<file path="src/rtl/fetch_pc_unit.sv">
// Fetch stage PC unit: holds the PC, selects the next fetch address
// (sequential / branch / jump / held redirect), drives the IMEM address, and
// presents PC, instruction and valid to decode.
module fetch_pc_unit #(
    parameter int              XLEN     = 32,
    parameter logic [XLEN-1:0] RESET_PC = 32'h4000_0000,
    parameter logic [31:0]     NOP_INST = 32'h0000_0013
) (
    input  logic            clk,
    input  logic            rst_n,
    input  logic            i_br_taken,
    input  logic [XLEN-1:0] i_br_targ,
    input  logic            i_jump,
    input  logic [XLEN-1:0] i_jump_targ,
    input  logic            i_stall,
    output logic [XLEN-1:0] o_imem_addr,
    input  logic [31:0]     i_imem_rdata,
    output logic [XLEN-1:0] o_if_pc,
    output logic [31:0]     o_if_inst,
    output logic            o_if_valid,
    output logic            o_misalign
);

    localparam logic [XLEN-1:0] PC_STEP   = XLEN'(4);
    localparam logic [XLEN-1:0] JALR_MASK = ~XLEN'(1);

    typedef enum logic [1:0] {
        ST_BOOT = 2'd0,
        ST_RUN  = 2'd1,
        ST_HOLD = 2'd2
    } state_t;

    state_t          r_state;
    logic [XLEN-1:0] r_pc;
    logic            r_pend_vld;
    logic [XLEN-1:0] r_pend_targ;
    logic            r_misalign;

    logic            w_redir_req;
    logic [XLEN-1:0] w_redir_targ;
    logic [XLEN-1:0] w_pc_next;
    logic            w_apply;
    logic [XLEN-1:0] w_apply_targ;
    logic            w_if_valid;

    // Incoming redirect this cycle; jump outranks a taken branch and has
    // bit 0 cleared for JALR.
    assign w_redir_req  = i_jump | i_br_taken;
    assign w_redir_targ = i_jump ? (i_jump_targ & JALR_MASK) : i_br_targ;

    // Next-PC selection and kill decision.
    always_comb begin
        w_pc_next    = r_pc;
        w_apply      = 1'b0;
        w_apply_targ = w_redir_targ;
        w_if_valid   = 1'b0;
        case (r_state)
            ST_BOOT: begin
                w_pc_next = RESET_PC;
            end
            default: begin
                // A held redirect or a redirect arriving now makes the word
                // at r_pc wrong-path.
                w_if_valid = ~r_pend_vld & ~w_redir_req;
                if (!i_stall) begin
                    if (r_pend_vld) begin
                        w_apply      = 1'b1;
                        w_apply_targ = r_pend_targ;
                    end else if (w_redir_req) begin
                        w_apply      = 1'b1;
                        w_apply_targ = w_redir_targ;
                    end
                    w_pc_next = w_apply ? w_apply_targ : (r_pc + PC_STEP);
                end
                // While stalled the same word is re-read so it stays
                // available when decode resumes.
            end
        endcase
    end

    // PC, FSM, pending-redirect and sticky misalign state.
    always_ff @(posedge clk or negedge rst_n) begin
        if (!rst_n) begin
            r_state     <= ST_BOOT;
            r_pc        <= RESET_PC - PC_STEP;
            r_pend_vld  <= 1'b0;
            r_pend_targ <= '0;
            r_misalign  <= 1'b0;
        end else begin
            r_pc <= w_pc_next;
            case (r_state)
                ST_BOOT: r_state <= ST_RUN;
                ST_RUN:  r_state <= i_stall ? ST_HOLD : ST_RUN;
                ST_HOLD: r_state <= i_stall ? ST_HOLD : ST_RUN;
                default: r_state <= ST_BOOT;
            endcase
            if (r_state != ST_BOOT) begin
                if (i_stall) begin
                    // Last redirect seen during a stall is the one kept.
                    if (w_redir_req) begin
                        r_pend_vld  <= 1'b1;
                        r_pend_targ <= w_redir_targ;
                    end
                end else begin
                    r_pend_vld <= 1'b0;
                end
            end
            if (w_apply && w_apply_targ[1]) begin
                r_misalign <= 1'b1;
            end
        end
    end

    assign o_imem_addr = w_pc_next;
    assign o_if_pc     = r_pc;
    assign o_if_valid  = w_if_valid;
    assign o_if_inst   = w_if_valid ? i_imem_rdata : NOP_INST;
    assign o_misalign  = r_misalign;

endmodule
</file>
<file path="config.mk">
export PLATFORM = ihp-sg13g2
export DESIGN_NAME = fetch_pc_unit
export DESIGN_NICKNAME = d
export VERILOG_FILES = /design/src/rtl/fetch_pc_unit.sv
export SDC_FILE = /design/constraint.sdc
export NUM_CORES = 1
export LEC_CHECK = 0
export BUFFER_PORTS_ARGS = -buffer_cell sg13g2_buf_2
export CORE_MARGIN = 22
export CORE_UTILIZATION = 35
export CTS_CLUSTER_DIAMETER = 60
export CTS_CLUSTER_SIZE = 5
export DETAILED_ROUTE_END_ITERATION = 7
export REMOVE_ABC_BUFFERS = 1
export SLEW_MARGIN = 20
export SYNTH_ARGS = -nofsm -noshare
export SYNTH_HDL_FRONTEND = slang
export SYNTH_SLANG_ARGS = --single-unit
</file>
<file path="constraint.sdc">
create_clock -name clk -period 1.95 [get_ports clk]
set_input_delay 0.2925 -clock clk [delete_from_list [all_inputs] [get_ports clk]]
set_output_delay 0.2925 -clock clk [all_outputs]
set_load 0.02 [all_outputs]
</file>
# Yosys cells after proc, flatten, opt, wreduce, memory -nomap -nowiden
# Cells that the tools add are included.
[totals] register_bits=68 inputBits=101 latchBits=0 romBits=0 mem_bits_rw=0 n_memories=0
[classes] n_bitwise=4 n_eq_ne=3 n_mul=0 n_addsub=1 mux=19 order_cmp=0 n_reduce_logical=6 div=0 n_shift=0
[ops] cell="$mux 32" count=6
[ops] cell="$add 32x3->32 const B" count=1
[ops] cell="$mux 1" count=9
[ops] cell="$mux 2" count=3
[ops] cell="$pmux 2 s2" count=1
[ops] cell="$reduce_and 3->1" count=1
[ops] cell="$eq 2x1->1 const B" count=1
[ops] cell="$eq 2x2->1 const B" count=1
[ops] cell="$logic_not 2->1" count=1
[ops] cell="$ne 2x1->1 const B" count=1
[ops] cell="$not 1->1" count=2
[ops] cell="$reduce_and 2->1" count=1
[ops] cell="$reduce_bool 2->1" count=1
[ops] cell="$reduce_or 2->1" count=1
[ops] cell="$and 1x1->1" count=1
[ops] cell="$logic_and 1x1->1" count=1
[ops] cell="$or 1x1->1" count=1

# Longest topological paths before layout
# Gate-level depths: netlist (run 1).
[logic_depth] depth_word=8 mapped_depth=8 mapped_depth_nobuf=6

# Worst setup path before layout (run 1)
# No wires, ideal clock.
[synth_path] path_type="reg-to-output" startpoint="register r_pc[3] (netlist: o_if_pc[3])" endpoint="output port o_imem_addr[26]" path_slack_ns=0.308 t_required_ns=1.657 stages_incl_launch_ff=8 arrival_ns=1.349 cell_sequence="dfrbpq_1 -> buf_8 -> nor4_2 -> nand3_1 -> buf_4 -> nor4_2 -> nor3_2 -> nor4_1"
[synth_via] elab_chain_len=4
[synth_rtl] element="start: declaration" line="34" rtl="logic [XLEN-1:0] r_pc;"
[synth_rtl] element="start signal: assignment" line="85" rtl="r_pc <= RESET_PC - PC_STEP;"
[synth_rtl] element="start signal: assignment" line="90" rtl="r_pc <= w_pc_next;"
[synth_rtl] element="$add 32x3->32" line="73" rtl="w_pc_next = w_apply ? w_apply_targ : (r_pc + PC_STEP);"
[synth_rtl] element="$mux 32" line="73"
[synth_rtl] element="$mux 32" line="65" rtl="if (!i_stall) begin"
[synth_rtl] element="$mux 32" line="57" rtl="case (r_state)"
[synth_rtl] element="end: declaration" line="16" rtl="output logic [XLEN-1:0] o_imem_addr,"
# Every way passes these cells.

# Worst setup path after layout (run 1)
[layout_path] startpoint="register r_pc[16] (netlist: o_if_pc[16])" endpoint="output port o_imem_addr[28]"
# The elaborated chain is that of the path after synthesis.

==> qor.yml, run 1 <==
cells_and_area:
  layout.cells.most_common: "sg13g2_buf_2"
  antenna_cells: 0
  multiInputGateArea_sq_um: 4790
  final_layout_size_suffix_gt1_frac: 0.289
  seqCellArea_sq_um: 3350
  area_growth_pct: 38.2
  fin_util: 0.493
  final_nets: 1018
  layout_cells_excl_fill: 927
  filler_cell_count: 1477
  final_cell_area_sq_um: 12000
  layout.cells.most_common_list: "sg13g2_buf_2 (214), sg13g2_buf_1 (102), sg13g2_o21ai_1 (71)"
min_path:
  whs_endpoint: "r_pend_targ[0]$_DFFE_PN0P_"
  min_from: "i_br_targ[0]"
  worst_hold_path.num_cells: 3
  worst_hold_path_type: "input pin to flop"
setup_path:
  endpoint_kind: "output pin"
  reg_to_reg_slack_setup_ns: 0.38
  critical_path.reg2reg.endpoint: "r_pend_targ[30]$_DFFE_PN0P_"
  rr_worst_depth: 7
  r2r_start: "r_state[1]$_DFF_PN0_"
  timing_worst_setup_path_type: "flop to output pin"
  cp_max_fo: 5
  cp.arrival_ns: 1.65
  critPathRequiredTime_ns: 1.66
  start_kind: "flop"
power:
  vdd.ir_drop.worst_mv: 6.74
  power.net_switching_mw: 2.68
  total_power_mw: 7.87
  combPwrFrac: 0.381
  power.density_nw_per_um2: 654
  power_report.internal_total_mw: 5.19
  power_frac_seq: 0.393
  clock_power_share: 0.226
  swShare: 0.340
  static-leakage-power_nw: 849
sta:
  timing_worst_slew_pin_value_ns: 0.323
  drv_fanout: 1
  min_period_over_period: 0.994
  fin_worst_hold_slack_ns: 0.214
  highest_achievable_clock_rate_ghz: 0.516
  finalHoldViolCount: 0
  finalClockSkew_ns: 0.00364
  finalMaxSlewViolations: 0
  unrepaired_setup_endpoints_after_global_routing: "true"
  setup_viol: 0
  fin_tns_setup_ns: 0
  finalCriticalPeriod_ns: 1.94
  timing.final.ws_setup_ns: 0.0114
  slew-limit-headroom: 0.871
die:
  design.die.area_sq_um: 40700
  num_rows: 41
  tap_cells: 0
  die_h_microns: 202
  boundaryPins: 199
  chipWidth_microns: 202
  initial_utilization: 0.357
  core_region_area_sq_um: 24400
grt:
  via_count_of_the_first_global_routing_pass: 5452
  grt_pass1_wl_microns: 38700
  grt_overflow_total: 0
  aggregate_global_route_resource_usage: 0.0840
  largest_net_degree_at_the_start_of_global_routing: 17
  antenna_violations_before_repair: 0
cts:
  worstSkewPairLatency_ns: 0.29
  numClockSinks: 68
  clock_tree.buffer_depth: 2
  holdBufCountCts: 0
  clk_pin_slew_worst_paths_ns: 0.03
  tritoncts.num_buffers: 17
  tritoncts: "done"
  cts.root.buffer_cell: "sg13g2_buf_8"
  cts_htree_levels: 4
synth:
  ffs_latches_synth: 68
  synth_area_sq_um: 8710
  yosys_warning_total: 1
  synth-seq-area-share: 0.383
  synth_compound_area_frac: 0.229
  combinational_family_with_the_most_area_after_synthesis: "simple AND/OR/NAND/NOR gates"
  post_synth_and_or_nand_nor_area_fraction: 0.262
  postSynthCellCount: 624
  xor_xnor_fraction_of_synth_area: 0.00167
  netlist-cell-type-count: 30
  synth_area_per_cell_sq_um: 14.0
  post_synth_mux_area_share: 0.0521
place:
  dp_hpwl_microns: 21700
  post-place-cells: 867
  place_ws_ns: 0.136
  port_buffers: 197
  dpl_cell_area_sq_um: 10800
  gpl.final_weighted_congestion: 0.635
drt:
  firstDrtPassIters: 4
  detailroute.via_count: 5482
  initialDrtViolationCount: 310
  post-route-drc-count: 0
  average_detailed_routed_wire_length_per_instance_microns: 28.9
  postRouteAntennaNets: 0
  detail_route.wirelength_microns: 26800
  via_per_inst: 5.91
status:
  violations: "fanout limit"
  status: "finished, violations left"
job:
  cap_violations: 0
## cell usage after synthesis, drive strengths merged
cell type,instances,share of area
nand3,19,0.020
o21ai,71,0.074
and2,45,0.047
and4,2,0.0033
dfrbpq,68,0.38
a221oi,19,0.032
and3,4,0.0058
or4,4,0.0067
xnor2,1,0.0017
nand3b,5,0.0073
or2,5,0.0052
a21oi,52,0.054
a21o,30,0.044
nand4,6,0.0075
mux2,25,0.052
nor4,17,0.029
nor3,12,0.016
nand2b,15,0.016
buf,50,0.047
or3,2,0.0029
nand2,53,0.044
nor2,35,0.029
nor2b,22,0.023
inv,42,0.026
a22oi,20,0.025
## how the worst max path moves through the flow
stage,startpoint,to,slack (ns),cells after the start
after floorplan,r_pend_vld$_DFFE_PN0P_,o_imem_addr[13],-0.09,5
after global placement,i_br_taken,o_imem_addr[23],0.16,8
after detailed placement,i_br_taken,o_imem_addr[1],0.14,8
after CTS,o_if_pc[13]$_DFF_PN1_,o_imem_addr[26],-0.009,6
after global routing,o_if_pc[16]$_DFF_PN1_,o_imem_addr[30],-0.11,8
final,o_if_pc[16]$_DFF_PN1_,o_imem_addr[28],0.01,9
## state kept, by name, summed over array words and instances, names as in the netlist
name,cells
o_misalign,1
r_pend_targ,32
o_if_pc,32
r_pend_vld,1
r_state,2
## cells by family after synthesis
family	after synthesis
AND/OR/NAND/NOR	246
multiplexers	25
XOR/XNOR	1
flip-flops	68
AO/OA/AOI/OAI	192
buffers and inverters	92
## per-layer routing
metal / part of all wire / wire, microns / vias to the layer above / global-route usage
Metal1: - / - / 2845 / -
Metal2: 0.47 / 12700 / 2506 / 0.191
Metal3: 0.49 / 13200 / 131 / 0.149
Metal4: 0.031 / 817 / 0 / 0
Metal5: 0 / 0 / - / 0
## power by group through the flow
stage	clock [mW]	sequential [mW]	combinational (mW)
finish	1.78	3.09	3.00
global route	1.86	3.14	3.28
CTS	1.80	3.08	2.89
detailed placement	0	3.09	2.87
global placement	0	3.08	2.85
floorplan	0	3.05	1.59
## cell type report
class,count,share of cell area
Sequential cell,68,0.278
Timing Repair Buffer,324,0.236
Inverter,42,0.0192
Clock buffer,17,0.0623
Clock inverter,12,0.00543
Multi-Input combinational cell,464,0.398
## worst max-delay path: stages, from the launching register on
cell and delay, ns:
sg13g2_dfrbpq_1 0.19, sg13g2_nor4_2 0.16, sg13g2_buf_2 0.14, sg13g2_nand4_1 0.10, sg13g2_buf_2 0.11, sg13g2_buf_1 0.08
sg13g2_nand3b_1 0.13, sg13g2_a21o_1 0.13, sg13g2_a221oi_1 0.16, sg13g2_buf_2 0.15
## what timing repair did
action | 4_1_cts | 5_1_grt
gates resized for setup | 8 | 26
setup endpoints to repair | 17 | 27
setup buffers | 8 | 24
pin swaps | 11 | 22
(Power assumes the default switching activity.)
==> inputs of run 2 (changes only) <==
--- a/config.mk
+++ b/config.mk
@@ -5,12 +5,12 @@
 export SDC_FILE = /design/constraint.sdc
 export NUM_CORES = 1
 export LEC_CHECK = 0
-export BUFFER_PORTS_ARGS = -buffer_cell sg13g2_buf_2
 export CORE_MARGIN = 22
 export CORE_UTILIZATION = 35
 export CTS_CLUSTER_DIAMETER = 60
 export CTS_CLUSTER_SIZE = 5
 export DETAILED_ROUTE_END_ITERATION = 7
+export DONT_BUFFER_PORTS = 1
 export REMOVE_ABC_BUFFERS = 1
 export SLEW_MARGIN = 20
 export SYNTH_ARGS = -nofsm -noshare
==> run 2 against run 1 <==
First-iteration DRC count fell by 21%. Hold slack got worse by 0.12 ns. Sequential share of layout area rose by 5.4 points. Critical path depth fell by 1. The run still ends with fanout limit unresolved. Clock-buffer cell count did not move. Largest power group unchanged. Global-route usage fell by 0.27 points. Combinational power fell by 18%. Worst setup slack improved by 0.014 ns. Final area fell by 16%. Sequential cell count did not move.
==> qor.yml, run 2 (synthesis results as in run 1) <==
status:
  status: "finished, violations left"
  violations: "fanout limit"
cells_and_area:
  seqCellArea_sq_um: 3350  # -0.11%
  antenna_cells: 0  # unchanged
  layout_cells_excl_fill: 691  # -25%
  final_layout_size_suffix_gt1_frac: 0.122  # -0.168
  final_nets: 782  # -23%
  layout.cells.most_common: "sg13g2_o21ai_1"
  area_growth_pct: 15.5
  layout.cells.most_common_list: "sg13g2_o21ai_1 (71), sg13g2_dfrbpq_1 (60), sg13g2_buf_1 (59)"
  multiInputGateArea_sq_um: 4850  # +1.2%
  filler_cell_count: 1532  # +3.7%
cts:
  cts.root.buffer_cell: "sg13g2_buf_8"
  cts_htree_levels: 4  # unchanged
  clk_pin_slew_worst_paths_ns: 0.03  # about the same
  worstSkewPairLatency_ns: 0.30  # about the same
  clock_tree.buffer_depth: 2  # unchanged
  numClockSinks: 68  # unchanged
  tritoncts.num_buffers: 17  # unchanged
  tritoncts: "done"
place:
  dp_hpwl_microns: 20200  # -7.0%
  place_ws_ns: 0.107  # -0.0285 ns
  gpl.final_weighted_congestion: 0.672  # +5.9%
  post-place-cells: 642  # -26%
  port_buffers: 0  # -100%
grt:
  aggregate_global_route_resource_usage: 0.0813  # -0.00268
  via_count_of_the_first_global_routing_pass: 4628  # -15%
  antenna_violations_before_repair: 0  # unchanged
  grt_use_metal2: 0.188  # -0.00226
  global_route.usage.metal4: 0.00107  # +0.00107
  global_route.peak_usage_layer: "Metal2"
  grt.metal3_usage: 0.141  # -0.00856
  grt_overflow_total: 0  # unchanged
  grt_pass1_wl_microns: 36800  # -4.9%
  largest_net_degree_at_the_start_of_global_routing: 74  # +57
setup_path:
  critPathRequiredTime_ns: 1.66  # about the same
  endpoint_kind: "output pin"
  critical_path.reg2reg.endpoint: "r_pend_targ[4]$_DFFE_PN0P_"
  reg_to_reg_slack_setup_ns: 0.48  # +0.10 ns
  cp.arrival_ns: 1.63  # -0.02 ns
  start_kind: "flop"
  timing_worst_setup_path_type: "flop to output pin"
  cp_max_fo: 5  # unchanged
  rr_worst_depth: 7  # unchanged
  r2r_start: "r_state[1]$_DFF_PN0_"
drt:
  post-route-drc-count: 0  # unchanged
  via_per_inst: 6.85  # +16%
  detailroute.via_count: 4734  # -14%
  detail_route.wirelength_microns: 25700  # -4.0%
  postRouteAntennaNets: 0  # unchanged
  initialDrtViolationCount: 244  # -21%
  routedLengthmetal2_microns: 12000  # -5.8%
  average_detailed_routed_wire_length_per_instance_microns: 37.2  # +29%
  firstDrtPassIters: 4  # unchanged
  wl_metal4_microns: 1160  # +42%
  dr_wl_metal3_microns: 12500  # -5.4%
power:
  swShare: 0.346  # +0.00520
  static-leakage-power_nw: 954  # +12%
  combPwrFrac: 0.334  # -0.047
  power_report.internal_total_mw: 4.82  # -7.2%
  power.net_switching_mw: 2.54  # -5.0%
  total_power_mw: 7.36  # -6.5%
  power_frac_seq: 0.426  # +0.033
  clock_power_share: 0.240  # +0.014
  power.density_nw_per_um2: 732  # +12%
  vdd.ir_drop.worst_mv: 17.7  # +160%
die:
  num_rows: 41  # unchanged
  tap_cells: 0  # unchanged
  chipWidth_microns: 202  # unchanged
  die_h_microns: 202  # unchanged
  boundaryPins: 199  # unchanged
  design.die.area_sq_um: 40700  # unchanged
  initial_utilization: 0.357  # unchanged
  core_region_area_sq_um: 24400  # unchanged
sta:
  highest_achievable_clock_rate_ghz: 0.520  # +0.72%
  finalClockSkew_ns: 0.00862  # +0.00498 ns
  min_period_over_period: 0.987  # -0.00709
  timing.final.ws_setup_ns: 0.0253  # +0.0138 ns
  finalMaxSlewViolations: 0  # unchanged
  drv_fanout: 1  # unchanged
  finalCriticalPeriod_ns: 1.92  # -0.0138 ns
  timing_worst_slew_pin_value_ns: 0.426  # +0.104 ns
  setup_viol: 0  # unchanged
  finalHoldViolCount: 0  # unchanged
  slew-limit-headroom: 0.830  # -0.0413
  unrepaired_setup_endpoints_after_global_routing: "true"
job:
  cap_violations: 0  # unchanged
min_path:
  worst_hold_path_type: "input pin to asynchronous set/reset pin"
run 2: cell count changes in the layout (fill, tap and decap cells not counted), sizes merged:
cell and change:
buf -236
run 2: worst max path at each step:
stage                           start               to  slack (ns)
6_report        o_if_pc[13]$_DFF_PN1_  o_imem_addr[28]        0.03
5_1_grt          o_if_pc[3]$_DFF_PN1_  o_imem_addr[30]       -0.12
4_1_cts          o_if_pc[4]$_DFF_PN1_  o_imem_addr[28]       -0.02
3_5_place_dp                   i_jump  o_imem_addr[24]        0.11
3_3_place_gp                   i_jump  o_imem_addr[24]        0.17
2_1_floorplan  r_pend_vld$_DFFE_PN0P_  o_imem_addr[13]       -0.09
run 2: area by class of cell:
class                           count  share of cell area
Timing Repair Buffer               88              0.0807
Inverter                           42              0.0233
Sequential cell                    68               0.333
Clock buffer                       17              0.0745
Clock inverter                     12             0.00650
Multi-Input combinational cell    464               0.482
run 2: power by group through the flow:
stage | clock (mW) | combinational (mW) | sequential (mW)
2_1_floorplan | 0 | 1.59 | 3.05
3_3_place_gp | 0 | 2.32 | 3.10
3_5_place_dp | 0 | 2.37 | 3.13
4_1_cts | 1.79 | 2.40 | 3.12
5_1_grt | 1.85 | 2.73 | 3.19
6_report | 1.77 | 2.46 | 3.14
run 2: metrics by stage:
stage                     hold slack, ns  setup TNS (ns)  cell area (sq um)   util
after detailed placement           0.275               0               8880  0.364
after global placement             0.271               0               8880  0.364
after CTS                          0.110         -0.0192               9780  0.401
final                             0.0972               0              10100  0.412
after floorplan                    0.260          -0.183               8300      -
after global routing              0.0902          -0.597              10100  0.412
run 2: critical path, stage by stage, from the launching register on:
cell	delay (ns)
sg13g2_dfrbpq_2	0.21
sg13g2_nor4_2	0.14
sg13g2_buf_2	0.13
sg13g2_nand4_1	0.15
sg13g2_buf_4	0.13
sg13g2_nand3b_1	0.14
sg13g2_a21o_1	0.14
sg13g2_a221oi_1	0.15
sg13g2_buf_2	0.14
run 2: layer usage:
metal / up-vias / share of wire
Metal1: 2367 / -
Metal2: 2214 / 0.47
Metal3: 150 / 0.49
Metal4: 3 / 0.045
Metal5: - / 0.0014
run 2: repair_timing:
item                                    4_1_cts  5_1_grt
setup buffers                                 7       14
hold buffers                                  0        0
pin swaps                                    10       18
endpoints found under the setup margin       12       29
gates resized for setup                       9       32
